--- src/rtl/sfu_warp_sequencer_if.sv ---
// SFU op encoding shared by the sequencer and its neighbours, plus the
// instruction-in / warp-result-out bundle used as the sequencer's port.
package sfu_warp_pkg;
  typedef enum logic [2:0] {
    SFU_RCP = 3'd0,
    SFU_RSQ = 3'd1,
    SFU_LG2 = 3'd2,
    SFU_EX2 = 3'd3,
    SFU_SIN = 3'd4,
    SFU_COS = 3'd5
  } sfu_op_t;
endpackage

// Handshake rule for both directions: a transfer happens on a rising clk edge
// where valid && ready; the sender holds its payload stable until that edge.
interface sfu_warp_sequencer_if #(
  parameter int WARP_SIZE = 32,
  parameter int WID_BITS  = 5,
  parameter int REG_BITS  = 5
) ();
  logic                      in_valid;
  logic                      in_ready;
  sfu_warp_pkg::sfu_op_t     in_op;
  logic [WARP_SIZE-1:0]      in_mask;
  logic [WARP_SIZE*16-1:0]   in_operands;
  logic [WID_BITS-1:0]       in_warp_id;
  logic [REG_BITS-1:0]       in_dest;
  logic                      out_valid;
  logic                      out_ready;
  logic [WARP_SIZE*16-1:0]   out_results;
  logic [WARP_SIZE-1:0]      out_mask;
  logic [WID_BITS-1:0]       out_warp_id;
  logic [REG_BITS-1:0]       out_dest;

  modport master (
    output in_valid, in_op, in_mask, in_operands, in_warp_id, in_dest, out_ready,
    input  in_ready, out_valid, out_results, out_mask, out_warp_id, out_dest
  );

  modport slave (
    input  in_valid, in_op, in_mask, in_operands, in_warp_id, in_dest, out_ready,
    output in_ready, out_valid, out_results, out_mask, out_warp_id, out_dest
  );
endinterface

--- src/rtl/sfu_warp_sequencer.sv ---
// Serialises one warp-wide SFU instruction over SFU_LANES combinational SFUs,
// one non-empty lane-group per cycle, and hands the assembled result to writeback.
module sfu_warp_sequencer
  import sfu_warp_pkg::*;
#(
  parameter int WARP_SIZE = 32,
  parameter int SFU_LANES = 8,
  parameter int WID_BITS  = 5,
  parameter int REG_BITS  = 5
) (
  input  logic                    clk,
  input  logic                    rst_n,
  sfu_warp_sequencer_if.slave     io,
  output sfu_op_t                 sfu_op,
  output logic [SFU_LANES*16-1:0] sfu_operand,
  input  logic [SFU_LANES*16-1:0] sfu_result,
  output logic                    busy
);
  localparam int NUM_GRP  = WARP_SIZE / SFU_LANES;
  localparam int GRP_BITS = (NUM_GRP > 1) ? $clog2(NUM_GRP) : 1;

  if (WARP_SIZE % SFU_LANES != 0) begin : g_param_check
    $error("WARP_SIZE must be a multiple of SFU_LANES");
  end

  typedef enum logic [1:0] {IDLE, EXEC, DONE} state_t;

  state_t                  state, state_d;
  logic [GRP_BITS-1:0]     ptr, ptr_d;
  sfu_op_t                 op_q;
  logic [WARP_SIZE-1:0]    mask_q;
  logic [WARP_SIZE*16-1:0] opnd_q;
  logic [WID_BITS-1:0]     wid_q;
  logic [REG_BITS-1:0]     dest_q;
  logic [WARP_SIZE*16-1:0] res_q, res_d;
  logic                    accept;
  logic [GRP_BITS:0]       first_hit, next_hit;
  logic [SFU_LANES-1:0]    cur_mask;
  logic [SFU_LANES*16-1:0] cur_opnd;

  // Lowest group at or above 'from' with any active lane; MSB flags a hit.
  function automatic logic [GRP_BITS:0] find_grp(input logic [WARP_SIZE-1:0] m,
                                                 input int from);
    logic [GRP_BITS:0] r;
    r = '0;
    for (int g = NUM_GRP - 1; g >= 0; g--) begin
      if (g >= from && |m[g*SFU_LANES +: SFU_LANES]) r = {1'b1, GRP_BITS'(g)};
    end
    return r;
  endfunction

  assign accept    = io.in_valid && io.in_ready;
  assign first_hit = find_grp(io.in_mask, 0);
  assign next_hit  = find_grp(mask_q, int'(ptr) + 1);
  assign cur_mask  = SFU_LANES'(mask_q >> (int'(ptr) * SFU_LANES));
  assign cur_opnd  = (SFU_LANES*16)'(opnd_q >> (int'(ptr) * SFU_LANES * 16));

  always_ff @(posedge clk or negedge rst_n) begin
    if (!rst_n) begin
      state <= IDLE;
      ptr   <= '0;
    end else begin
      state <= state_d;
      ptr   <= ptr_d;
    end
  end

  always_comb begin
    state_d = state;
    ptr_d   = ptr;
    case (state)
      IDLE: begin
        if (accept) begin
          ptr_d   = first_hit[GRP_BITS-1:0];
          state_d = first_hit[GRP_BITS] ? EXEC : DONE;
        end
      end
      EXEC: begin
        if (next_hit[GRP_BITS]) ptr_d = next_hit[GRP_BITS-1:0];
        else                    state_d = DONE;
      end
      DONE: begin
        if (io.out_ready) state_d = IDLE;
      end
      default: state_d = IDLE;
    endcase
  end

  // Inactive lanes see a zero operand and never overwrite their cleared slot.
  always_comb begin
    sfu_operand = '0;
    res_d       = res_q;
    if (accept) res_d = '0;
    if (state == EXEC) begin
      for (int j = 0; j < SFU_LANES; j++) begin
        if (cur_mask[j]) begin
          sfu_operand[j*16 +: 16] = cur_opnd[j*16 +: 16];
          res_d[(int'(ptr) * SFU_LANES + j) * 16 +: 16] = sfu_result[j*16 +: 16];
        end
      end
    end
  end

  always_ff @(posedge clk or negedge rst_n) begin
    if (!rst_n) begin
      op_q   <= sfu_op_t'('0);
      mask_q <= '0;
      opnd_q <= '0;
      wid_q  <= '0;
      dest_q <= '0;
      res_q  <= '0;
    end else begin
      res_q <= res_d;
      if (accept) begin
        op_q   <= io.in_op;
        mask_q <= io.in_mask;
        opnd_q <= io.in_operands;
        wid_q  <= io.in_warp_id;
        dest_q <= io.in_dest;
      end
    end
  end

  assign io.in_ready    = (state == IDLE);
  assign io.out_valid   = (state == DONE);
  assign busy           = (state != IDLE);
  assign sfu_op         = op_q;
  assign io.out_results = res_q;
  assign io.out_mask    = mask_q;
  assign io.out_warp_id = wid_q;
  assign io.out_dest    = dest_q;
endmodule

--- src/flat_wrapper.sv ---
// flat-port wrapper written by rule: the top's interface ports become plain ports
module sfu_warp_sequencer_flat import sfu_warp_pkg::*;
#(
  parameter int WARP_SIZE = 32,
  parameter int SFU_LANES = 8,
  parameter int WID_BITS  = 5,
  parameter int REG_BITS  = 5
)
  (clk, rst_n, sfu_op, sfu_operand, sfu_result, busy, io_in_valid, io_in_op, io_in_mask, io_in_operands, io_in_warp_id, io_in_dest, io_out_ready, io_in_ready, io_out_valid, io_out_results, io_out_mask, io_out_warp_id, io_out_dest);
  sfu_warp_sequencer_if #(.WARP_SIZE(WARP_SIZE), .WID_BITS(WID_BITS), .REG_BITS(REG_BITS)) io_i ();
  input  logic clk;
  input  logic rst_n;
  output sfu_op_t sfu_op;
  output logic [SFU_LANES*16-1:0] sfu_operand;
  input  logic [SFU_LANES*16-1:0] sfu_result;
  output logic busy;
  input wire logic [$bits(io_i.in_valid)-1:0] io_in_valid;
  input wire logic [$bits(io_i.in_op)-1:0] io_in_op;
  input wire logic [$bits(io_i.in_mask)-1:0] io_in_mask;
  input wire logic [$bits(io_i.in_operands)-1:0] io_in_operands;
  input wire logic [$bits(io_i.in_warp_id)-1:0] io_in_warp_id;
  input wire logic [$bits(io_i.in_dest)-1:0] io_in_dest;
  input wire logic [$bits(io_i.out_ready)-1:0] io_out_ready;
  output wire logic [$bits(io_i.in_ready)-1:0] io_in_ready;
  output wire logic [$bits(io_i.out_valid)-1:0] io_out_valid;
  output wire logic [$bits(io_i.out_results)-1:0] io_out_results;
  output wire logic [$bits(io_i.out_mask)-1:0] io_out_mask;
  output wire logic [$bits(io_i.out_warp_id)-1:0] io_out_warp_id;
  output wire logic [$bits(io_i.out_dest)-1:0] io_out_dest;
  assign io_i.in_valid = io_in_valid;
  assign io_i.in_op = io_in_op;
  assign io_i.in_mask = io_in_mask;
  assign io_i.in_operands = io_in_operands;
  assign io_i.in_warp_id = io_in_warp_id;
  assign io_i.in_dest = io_in_dest;
  assign io_i.out_ready = io_out_ready;
  assign io_in_ready = io_i.in_ready;
  assign io_out_valid = io_i.out_valid;
  assign io_out_results = io_i.out_results;
  assign io_out_mask = io_i.out_mask;
  assign io_out_warp_id = io_i.out_warp_id;
  assign io_out_dest = io_i.out_dest;
  sfu_warp_sequencer #(.WARP_SIZE(WARP_SIZE), .SFU_LANES(SFU_LANES), .WID_BITS(WID_BITS), .REG_BITS(REG_BITS)) u_core (.clk(clk), .rst_n(rst_n), .io(io_i), .sfu_op(sfu_op), .sfu_operand(sfu_operand), .sfu_result(sfu_result), .busy(busy));
endmodule
--- config.mk ---
export PLATFORM = asap7
export DESIGN_NAME = sfu_warp_sequencer_flat
export DESIGN_NICKNAME = d
export VERILOG_FILES = /design/src/rtl/sfu_warp_sequencer_if.sv /design/src/rtl/sfu_warp_sequencer.sv /design/src/flat_wrapper.sv
export SDC_FILE = /design/constraint.sdc
export NUM_CORES = 2
export LEC_CHECK = 0
export BUFFER_PORTS_ARGS = -buffer_cell BUFx3_ASAP7_75t_R
export CAP_MARGIN = 5
export CORE_MARGIN = 2.5
export CORE_UTILIZATION = 45
export CORNER = BC
export CTS_BUF_LIST = BUFx16f_ASAP7_75t_R
export CTS_CLUSTER_DIAMETER = 5
export CTS_CLUSTER_SIZE = 16
export DETAILED_ROUTE_END_ITERATION = 8
export PLACE_DENSITY_LB_ADDON = 0.08
export SETUP_SLACK_MARGIN = 40.0
export SLEW_MARGIN = 20
export SYNTH_ARGS = -nofsm -noshare
export SYNTH_HDL_FRONTEND = slang
export SYNTH_SLANG_ARGS = --single-unit
export TNS_END_PERCENT = 5
--- constraint.sdc ---
# times in ps, capacitances in fF
create_clock -name clk -period 190 [get_ports clk]
set_input_delay 9.5 -clock clk [delete_from_list [all_inputs] [get_ports clk]]
set_output_delay 9.5 -clock clk [all_outputs]
set_load 10 [all_outputs]
# Word-level counts from Yosys, hierarchy flattened
# Index checks and enable logic that the tools add are counted.
[word_totals]
ff_bits = 1073
latchBits = 0
ramBits = 0
romBits = 0
in_bits = 689
out_inout_bits = 688
wordCells = 120
mem_count = 0
[op_classes]
add_sub_neg = 16
mul = 0
div_mod_pow = 0
magnitude_cmp = 4
eq_ne = 6
shift = 18
n_mux = 50
bitwise = 0
reduce_logical = 18
[op_table]
columns = ["operator", "n"]
rows = [
  ["$mux 512", 17],
  ["$bwmux 512", 8],
  ["$shift 16x33->512 const A", 8],
  ["$shiftx 16x33->512", 8],
  ["$shr 512x9->128", 1],
  ["$neg 32->33", 7],
  ["$mux 128", 1],
  ["$mux 16", 8],
  ["$ge 3x32->1 const A", 2],
  ["$reduce_or 8->1", 8],
  ["$neg 9->33", 1],
  ["$ge 1x32->1 const A", 1],
  ["$ge 2x32->1 const A", 1],
  ["$shr 32x5->8", 1],
  ["$add 5x3->6 const B", 4],
  ["$mux 3", 8],
  ["$add 5x2->6 const B", 2],
  ["$mux 2", 6],
  ["$add 5x1->6 const B", 1],
  ["$ne 2x2->1 const B", 3],
  ["$pmux 2 s3", 1],
  ["$reduce_and 3->1", 2],
  ["$logic_and 1x1->1", 5],
  ["$pmux 2 s2", 1],
  ["other kinds (6)", 7],
]

# Logic depth before layout (Yosys ltp)
[logic_depth]
depth_word = 27
mapped_depth = 8
mapped_depth_nobuf = 5

# Least setup slack after synthesis
# OpenSTA, ideal clock, no wires.
[synth_timing]
path_kind = "reg-to-reg"
start = "register u_core.state[0]"
end = "register u_core.res_q[258], in the netlist u_core.io.out_results[258]"
setup_time_ps = 14.6
arrival_ps = 184.1
required_time_ps = 175.4
path_slack_ps = -8.8
path_stages_with_launch = 9
n_path_buf = 3
synth_period_minus_slack_ps = 198.8
path_cell_list = "DFFASRHQNx1 > INVx3 > NAND2x2 > BUFx6f > OR4x1 > BUFx6f > BUFx12f > OAI21x1 > OA21x2"
[synth_between]
elab_chain_cells = 27
word_cells_on_any_way = 28
classes_between = "1 x eq/ne; 25 x mux; 2 x reduce/logical"
[synth_lines]
columns = ["element", "line", "text"]
rows = [
  ["from (decl)", "sfu_warp_sequencer.sv:28", "state_t state, state_d;"],
  ["from (signal assigned)", "sfu_warp_sequencer.sv:63", "state <= state_d;"],
  ["$logic_not 2->1", "sfu_warp_sequencer.sv:124", "assign io.in_ready = (state == IDLE);"],
  ["$logic_and 1x1->1", "sfu_warp_sequencer.sv:52", "assign accept = io.in_valid && io.in_ready;"],
  ["$mux 512", "sfu_warp_sequencer.sv:93", "if (accept) res_d = '0;"],
  ["$bwmux 512", "sfu_warp_sequencer.sv:98", "res_d[(int'(ptr) * SFU_LANES + j) * 16 +: 16] = sfu_result[j*16 +: 16];"],
  ["$mux 512", "sfu_warp_sequencer.sv:96", "if (cur_mask[j]) begin"],
  ["$mux 512", "sfu_warp_sequencer.sv:94", "if (state == EXEC) begin"],
  ["$bwmux 512", "sfu_warp_sequencer.sv:98", ""],
  ["$mux 512", "sfu_warp_sequencer.sv:96", ""],
  ["[... 12 more ...]", "--", ""],
  ["$mux 512", "sfu_warp_sequencer.sv:94", ""],
  ["$bwmux 512", "sfu_warp_sequencer.sv:98", ""],
  ["$mux 512", "sfu_warp_sequencer.sv:96", ""],
  ["$mux 512", "sfu_warp_sequencer.sv:94", ""],
  ["$bwmux 512", "sfu_warp_sequencer.sv:98", ""],
  ["$mux 512", "sfu_warp_sequencer.sv:96", ""],
  ["$mux 512 (*)", "sfu_warp_sequencer.sv:94", ""],
  ["named net u_core.res_d[258]", "sfu_warp_sequencer.sv:35", "logic [WARP_SIZE*16-1:0] res_q, res_d;"],
  ["to (signal assigned)", "sfu_warp_sequencer.sv:113", "res_q <= res_d;"],
  ["to (decl)", "sfu_warp_sequencer.sv:35", ""],
]
# Mark *: on every way through the listed nets, which the timed path passes. The rest lies on a longest branch. The select of a mux whose other input is x is not followed.
# A chain may end at the register's enable or synchronous reset.

# Worst setup path in the final report
[layout_timing]
start = "register u_core.ptr[0]"
end = "output port sfu_operand[67]"
[layout_between]
elab_chain_cells = 3
word_cells_on_any_way = 4
classes_between = "2 x shift; 2 x mux"
[layout_lines]
columns = ["element", "line", "text"]
rows = [
  ["from (decl)", "sfu_warp_sequencer.sv:29", "logic [GRP_BITS-1:0] ptr, ptr_d;"],
  ["from (signal assigned)", "sfu_warp_sequencer.sv:64", "ptr <= ptr_d;"],
  ["$shr 512x9->128 or $shr 32x5->8 (tied branches)", "sfu_warp_sequencer.sv:56, sfu_warp_sequencer.sv:55", ""],
  ["$mux 16 (*)", "sfu_warp_sequencer.sv:96", ""],
  ["$mux 128 (*)", "sfu_warp_sequencer.sv:94", ""],
  ["to (decl)", "flat_wrapper.sv:14", "output logic [SFU_LANES*16-1:0] sfu_operand;"],
]
# Every way passes the cells marked *; elsewhere a longest branch is shown, timed or not.

==> run metrics <==
Worst path top cell family by delay buffers and inverters; WP data required 181 ps; Achievable Freq 3240 MHz; main combinational cell family by area after synthesis compound AO/OA/AOI/OAI gates; Period Utilization, post-route 163%; Final Util 76.5%; share of layout cells above drive strength 1 60.3%; type of the tightest min-delay check input port to register; Ports 1377; post-DP HPWL 22500 um; synthesis-stage register bit count 1073; dpl ws -29.9 ps; commonest non-fill, non-tap cell in the layout BUFx2; Pleak 732 nW; die span in y 46.4 um; largest stage delay on the critical path 48 ps; drt total wl 35700 um; post-route ant nets 0; routed wl M4 6600 um; Final #Nets 12200; Final Wtd Congestion 0.614; port buffer count 1376; post-synthesis xor/xnor area fraction 0%; post-synthesis simple-gate area fraction 10.2%; DR vias/cell 7.12; Pre-antenna DRT Iters 7; vias in the first global route 62200; Cell variety after synth 29; R2R cell count 8; RR Endpoint u_core.io.out_results[212]$_DFF_PN0_; remaining global-route overflow 0; DR WL/cell 2.97 um; worst reg2reg path startpoint u_core.ptr[0]$_DFFE_PN0P_; final hold violation count 74; Most common cell on crit path BUFx3; cells along the critical path BUFx3 -> BUFx3 -> BUFx4f -> BUFx6f -> NAND2x1 -> OA211x2 -> OA21x2 -> BUFx3; CTS Buffer Depth 3; post-synthesis adder-cell area fraction 0%; Arrival @ worst endpoint 299 ps; Yosys warnings 1; hold depth 5; Starting Density 45.5%; M3 wire length 17000 um; CTS Sinks 1073; CTS Root Buffer Type BUFx16f; cell count after synthesis 5210; failing checks negative hold slack, negative setup slack; CP Launch Type register; Max Slew Vio Count 0; Setup Skew 10.9 ps; Mean Syn Cell Area 0.148 um2; routed length on M2 9310 um; via count 85500; Hold EP u_core.io.out_dest[0]$_DFFE_PN0P_; RSZ-0062 raised after global routing true; min cycle time layout 309 ps; site row count 152; CORE AREA 0.00170 mm2; Compound-Gate Fraction of Synth Area 26.9%; worst skew pair latency 85 ps; TritonCTS Buffers 159; n_diodes 0; crit path from u_core.ptr[0]$_DFFE_PN0P_; most frequent cells in the layout BUFx2, BUFx3, DFFASRHQNx1, TIEHIx1, INVx1; Seq/Total Area, Yosys 52.7%; final worst slack -119 ps; total track usage 15.7%; DR top layer M7; critical path peak fanout 19; worst hold start io_in_dest[0]; R2R Setup Slk -40 ps; Crit Path Class register to output pin; chip width 46.4 um; power density over the cells 45300 mW/mm2; global-route wire length before repair 40900 um; CTS tree done; Reg clk slew, reported paths 7 ps; Synth Cell Area 772 um2; Hold Slack -23.6 ps; endpoint type of the worst setup path output pin; status finished, violations left; worst path bufs/invs 5; # H-tree levels 4; slowest CP cell DFFASRHQNx1; max cap viols 0; Synth-to-Final Area Change 68.2%; DRC Markers 0; largest net degree at the start of global routing 62; worst vdd rail ir drop 0.0170 V; # setup viols final 1181; Max-slew headroom 33.8%; Tightest Pin Transition 212 ps; Detailed Route Iter0 Violations 2111; total die area 0.00216 mm2
## worst reg2reg max path: stages, from the launching register on
cell and delay [ps]:
DFFASRHQNx1 48, BUFx3 22, BUFx12f 16, BUFx6f 14
BUFx3 13, OR4x2 40, BUFx3 31, OAI21x1 9
OA21x2 17
## metal layers
metal | up-vias | global-route usage [%]
M7 | - | 0
M6 | 12 | 0
M5 | 82 | 6.31
M4 | 1971 | 9.10
M3 | 10500 | 30.4
M2 | 44500 | 31.7
M1 | 28400 | -
## how the worst max path moves through the flow
stage	endpoint	slack, ps	cells past startpoint
after detailed placement	sfu_operand[6]	-30	7
after global placement	sfu_operand[5]	-30	7
after CTS	sfu_operand[6]	-136	8
final	sfu_operand[67]	-119	8
after global routing	sfu_operand[67]	-128	8
after floorplan	u_core.io.out_results[497]$_DFF_PN0_	-7	8
## synth_stat cells
cell         instances  share of area, %
INVx3                1            0.0094
AO22x1               1             0.017
NAND2x1            279               3.2
BUFx4f               5             0.076
BUFx3               88               1.0
DFFASRHQNx1       1073                53
OA211x2            273               4.1
BUFx12f             36               1.2
OR5x1                1             0.015
INVx2                1            0.0076
OR3x1                3             0.034
AO31x2               1             0.030
NOR2x1             258               2.9
AND2x2             293               3.3
OR4x1               39              0.52
AO221x1              2             0.038
OA21x2             663               8.8
TIEHIx1              1            0.0057
NAND2x2              1             0.019
OAI21x1            512               7.7
AOI211x1             1             0.023
BUFx2              238               2.2
INVx1              819               4.6
AND3x1               2             0.023
AOI21x1              1             0.015
OR2x2               12              0.14
AND4x1               7             0.092
AO21x1             548               6.2
BUFx6f              51              0.96
## stage by stage
step	setup TNS, ps	std cells	instance area [um2]	power (mW)
floorplan	-2609	6282	821	35.6
global placement	-13762	8024	956	42.1
detailed placement	-15405	8024	956	42.3
CTS	-40918	10000	1150	56.5
global route	-45548	12000	1300	59.9
finish	-38448	12000	1300	58.9
## power breakdown
part | total (mW) | switching [mW] | internal, mW | leakage [nW]
Clock | 13.0 | 4.81 | 8.16 | 60.2
Sequential | 15.2 | 2.63 | 12.5 | 117
Combinational | 30.8 | 17.5 | 13.2 | 554
Total | 58.9 | 24.9 | 33.9 | 732
## flip-flops by register name, indices dropped and copies added (netlist names)
| signal | count |
|---|---|
| u_core.io.out_dest | 5 |
| u_core.io.out_mask | 32 |
| u_core.io.out_results | 512 |
| u_core.io.out_warp_id | 5 |
| u_core.opnd_q | 512 |
| u_core.ptr | 2 |
| u_core.sfu_op | 3 |
| u_core.state | 2 |
## cell type report
| cell class | instances | area, um2 |
|---|---|---|
| inverters | 821 | 36.1 |
| well taps | 381 | 11.1 |
| clock buffers | 165 | 52.9 |
| clock inverters | 123 | 10.5 |
| repair buffers | 5481 | 447 |
| tie cells | 1073 | 46.9 |
| multi-input cells | 2897 | 288 |
| flip-flops and latches | 1073 | 407 |
| repair inverters | 1 | 0.0875 |
| fillers | 6604 | 399 |
## cell families after synthesis
family | after synthesis
AO/OA/AOI/OAI | 2002
other | 1
flip-flops | 1073
buffers and inverters | 1239
AND/OR/NAND/NOR | 895
## repair_timing
action | in CTS | in global routing
endpoints found under the setup margin | 1761 | 1761
hold buffers | 1668 | 2004
gates resized for setup | 242 | 56
endpoints found under the hold margin | 2103 | 669
gates cloned | 10 | 9
setup buffers | 12 | 0
pin swaps | 17 | 10
Power figures use the tool's default switching activity.
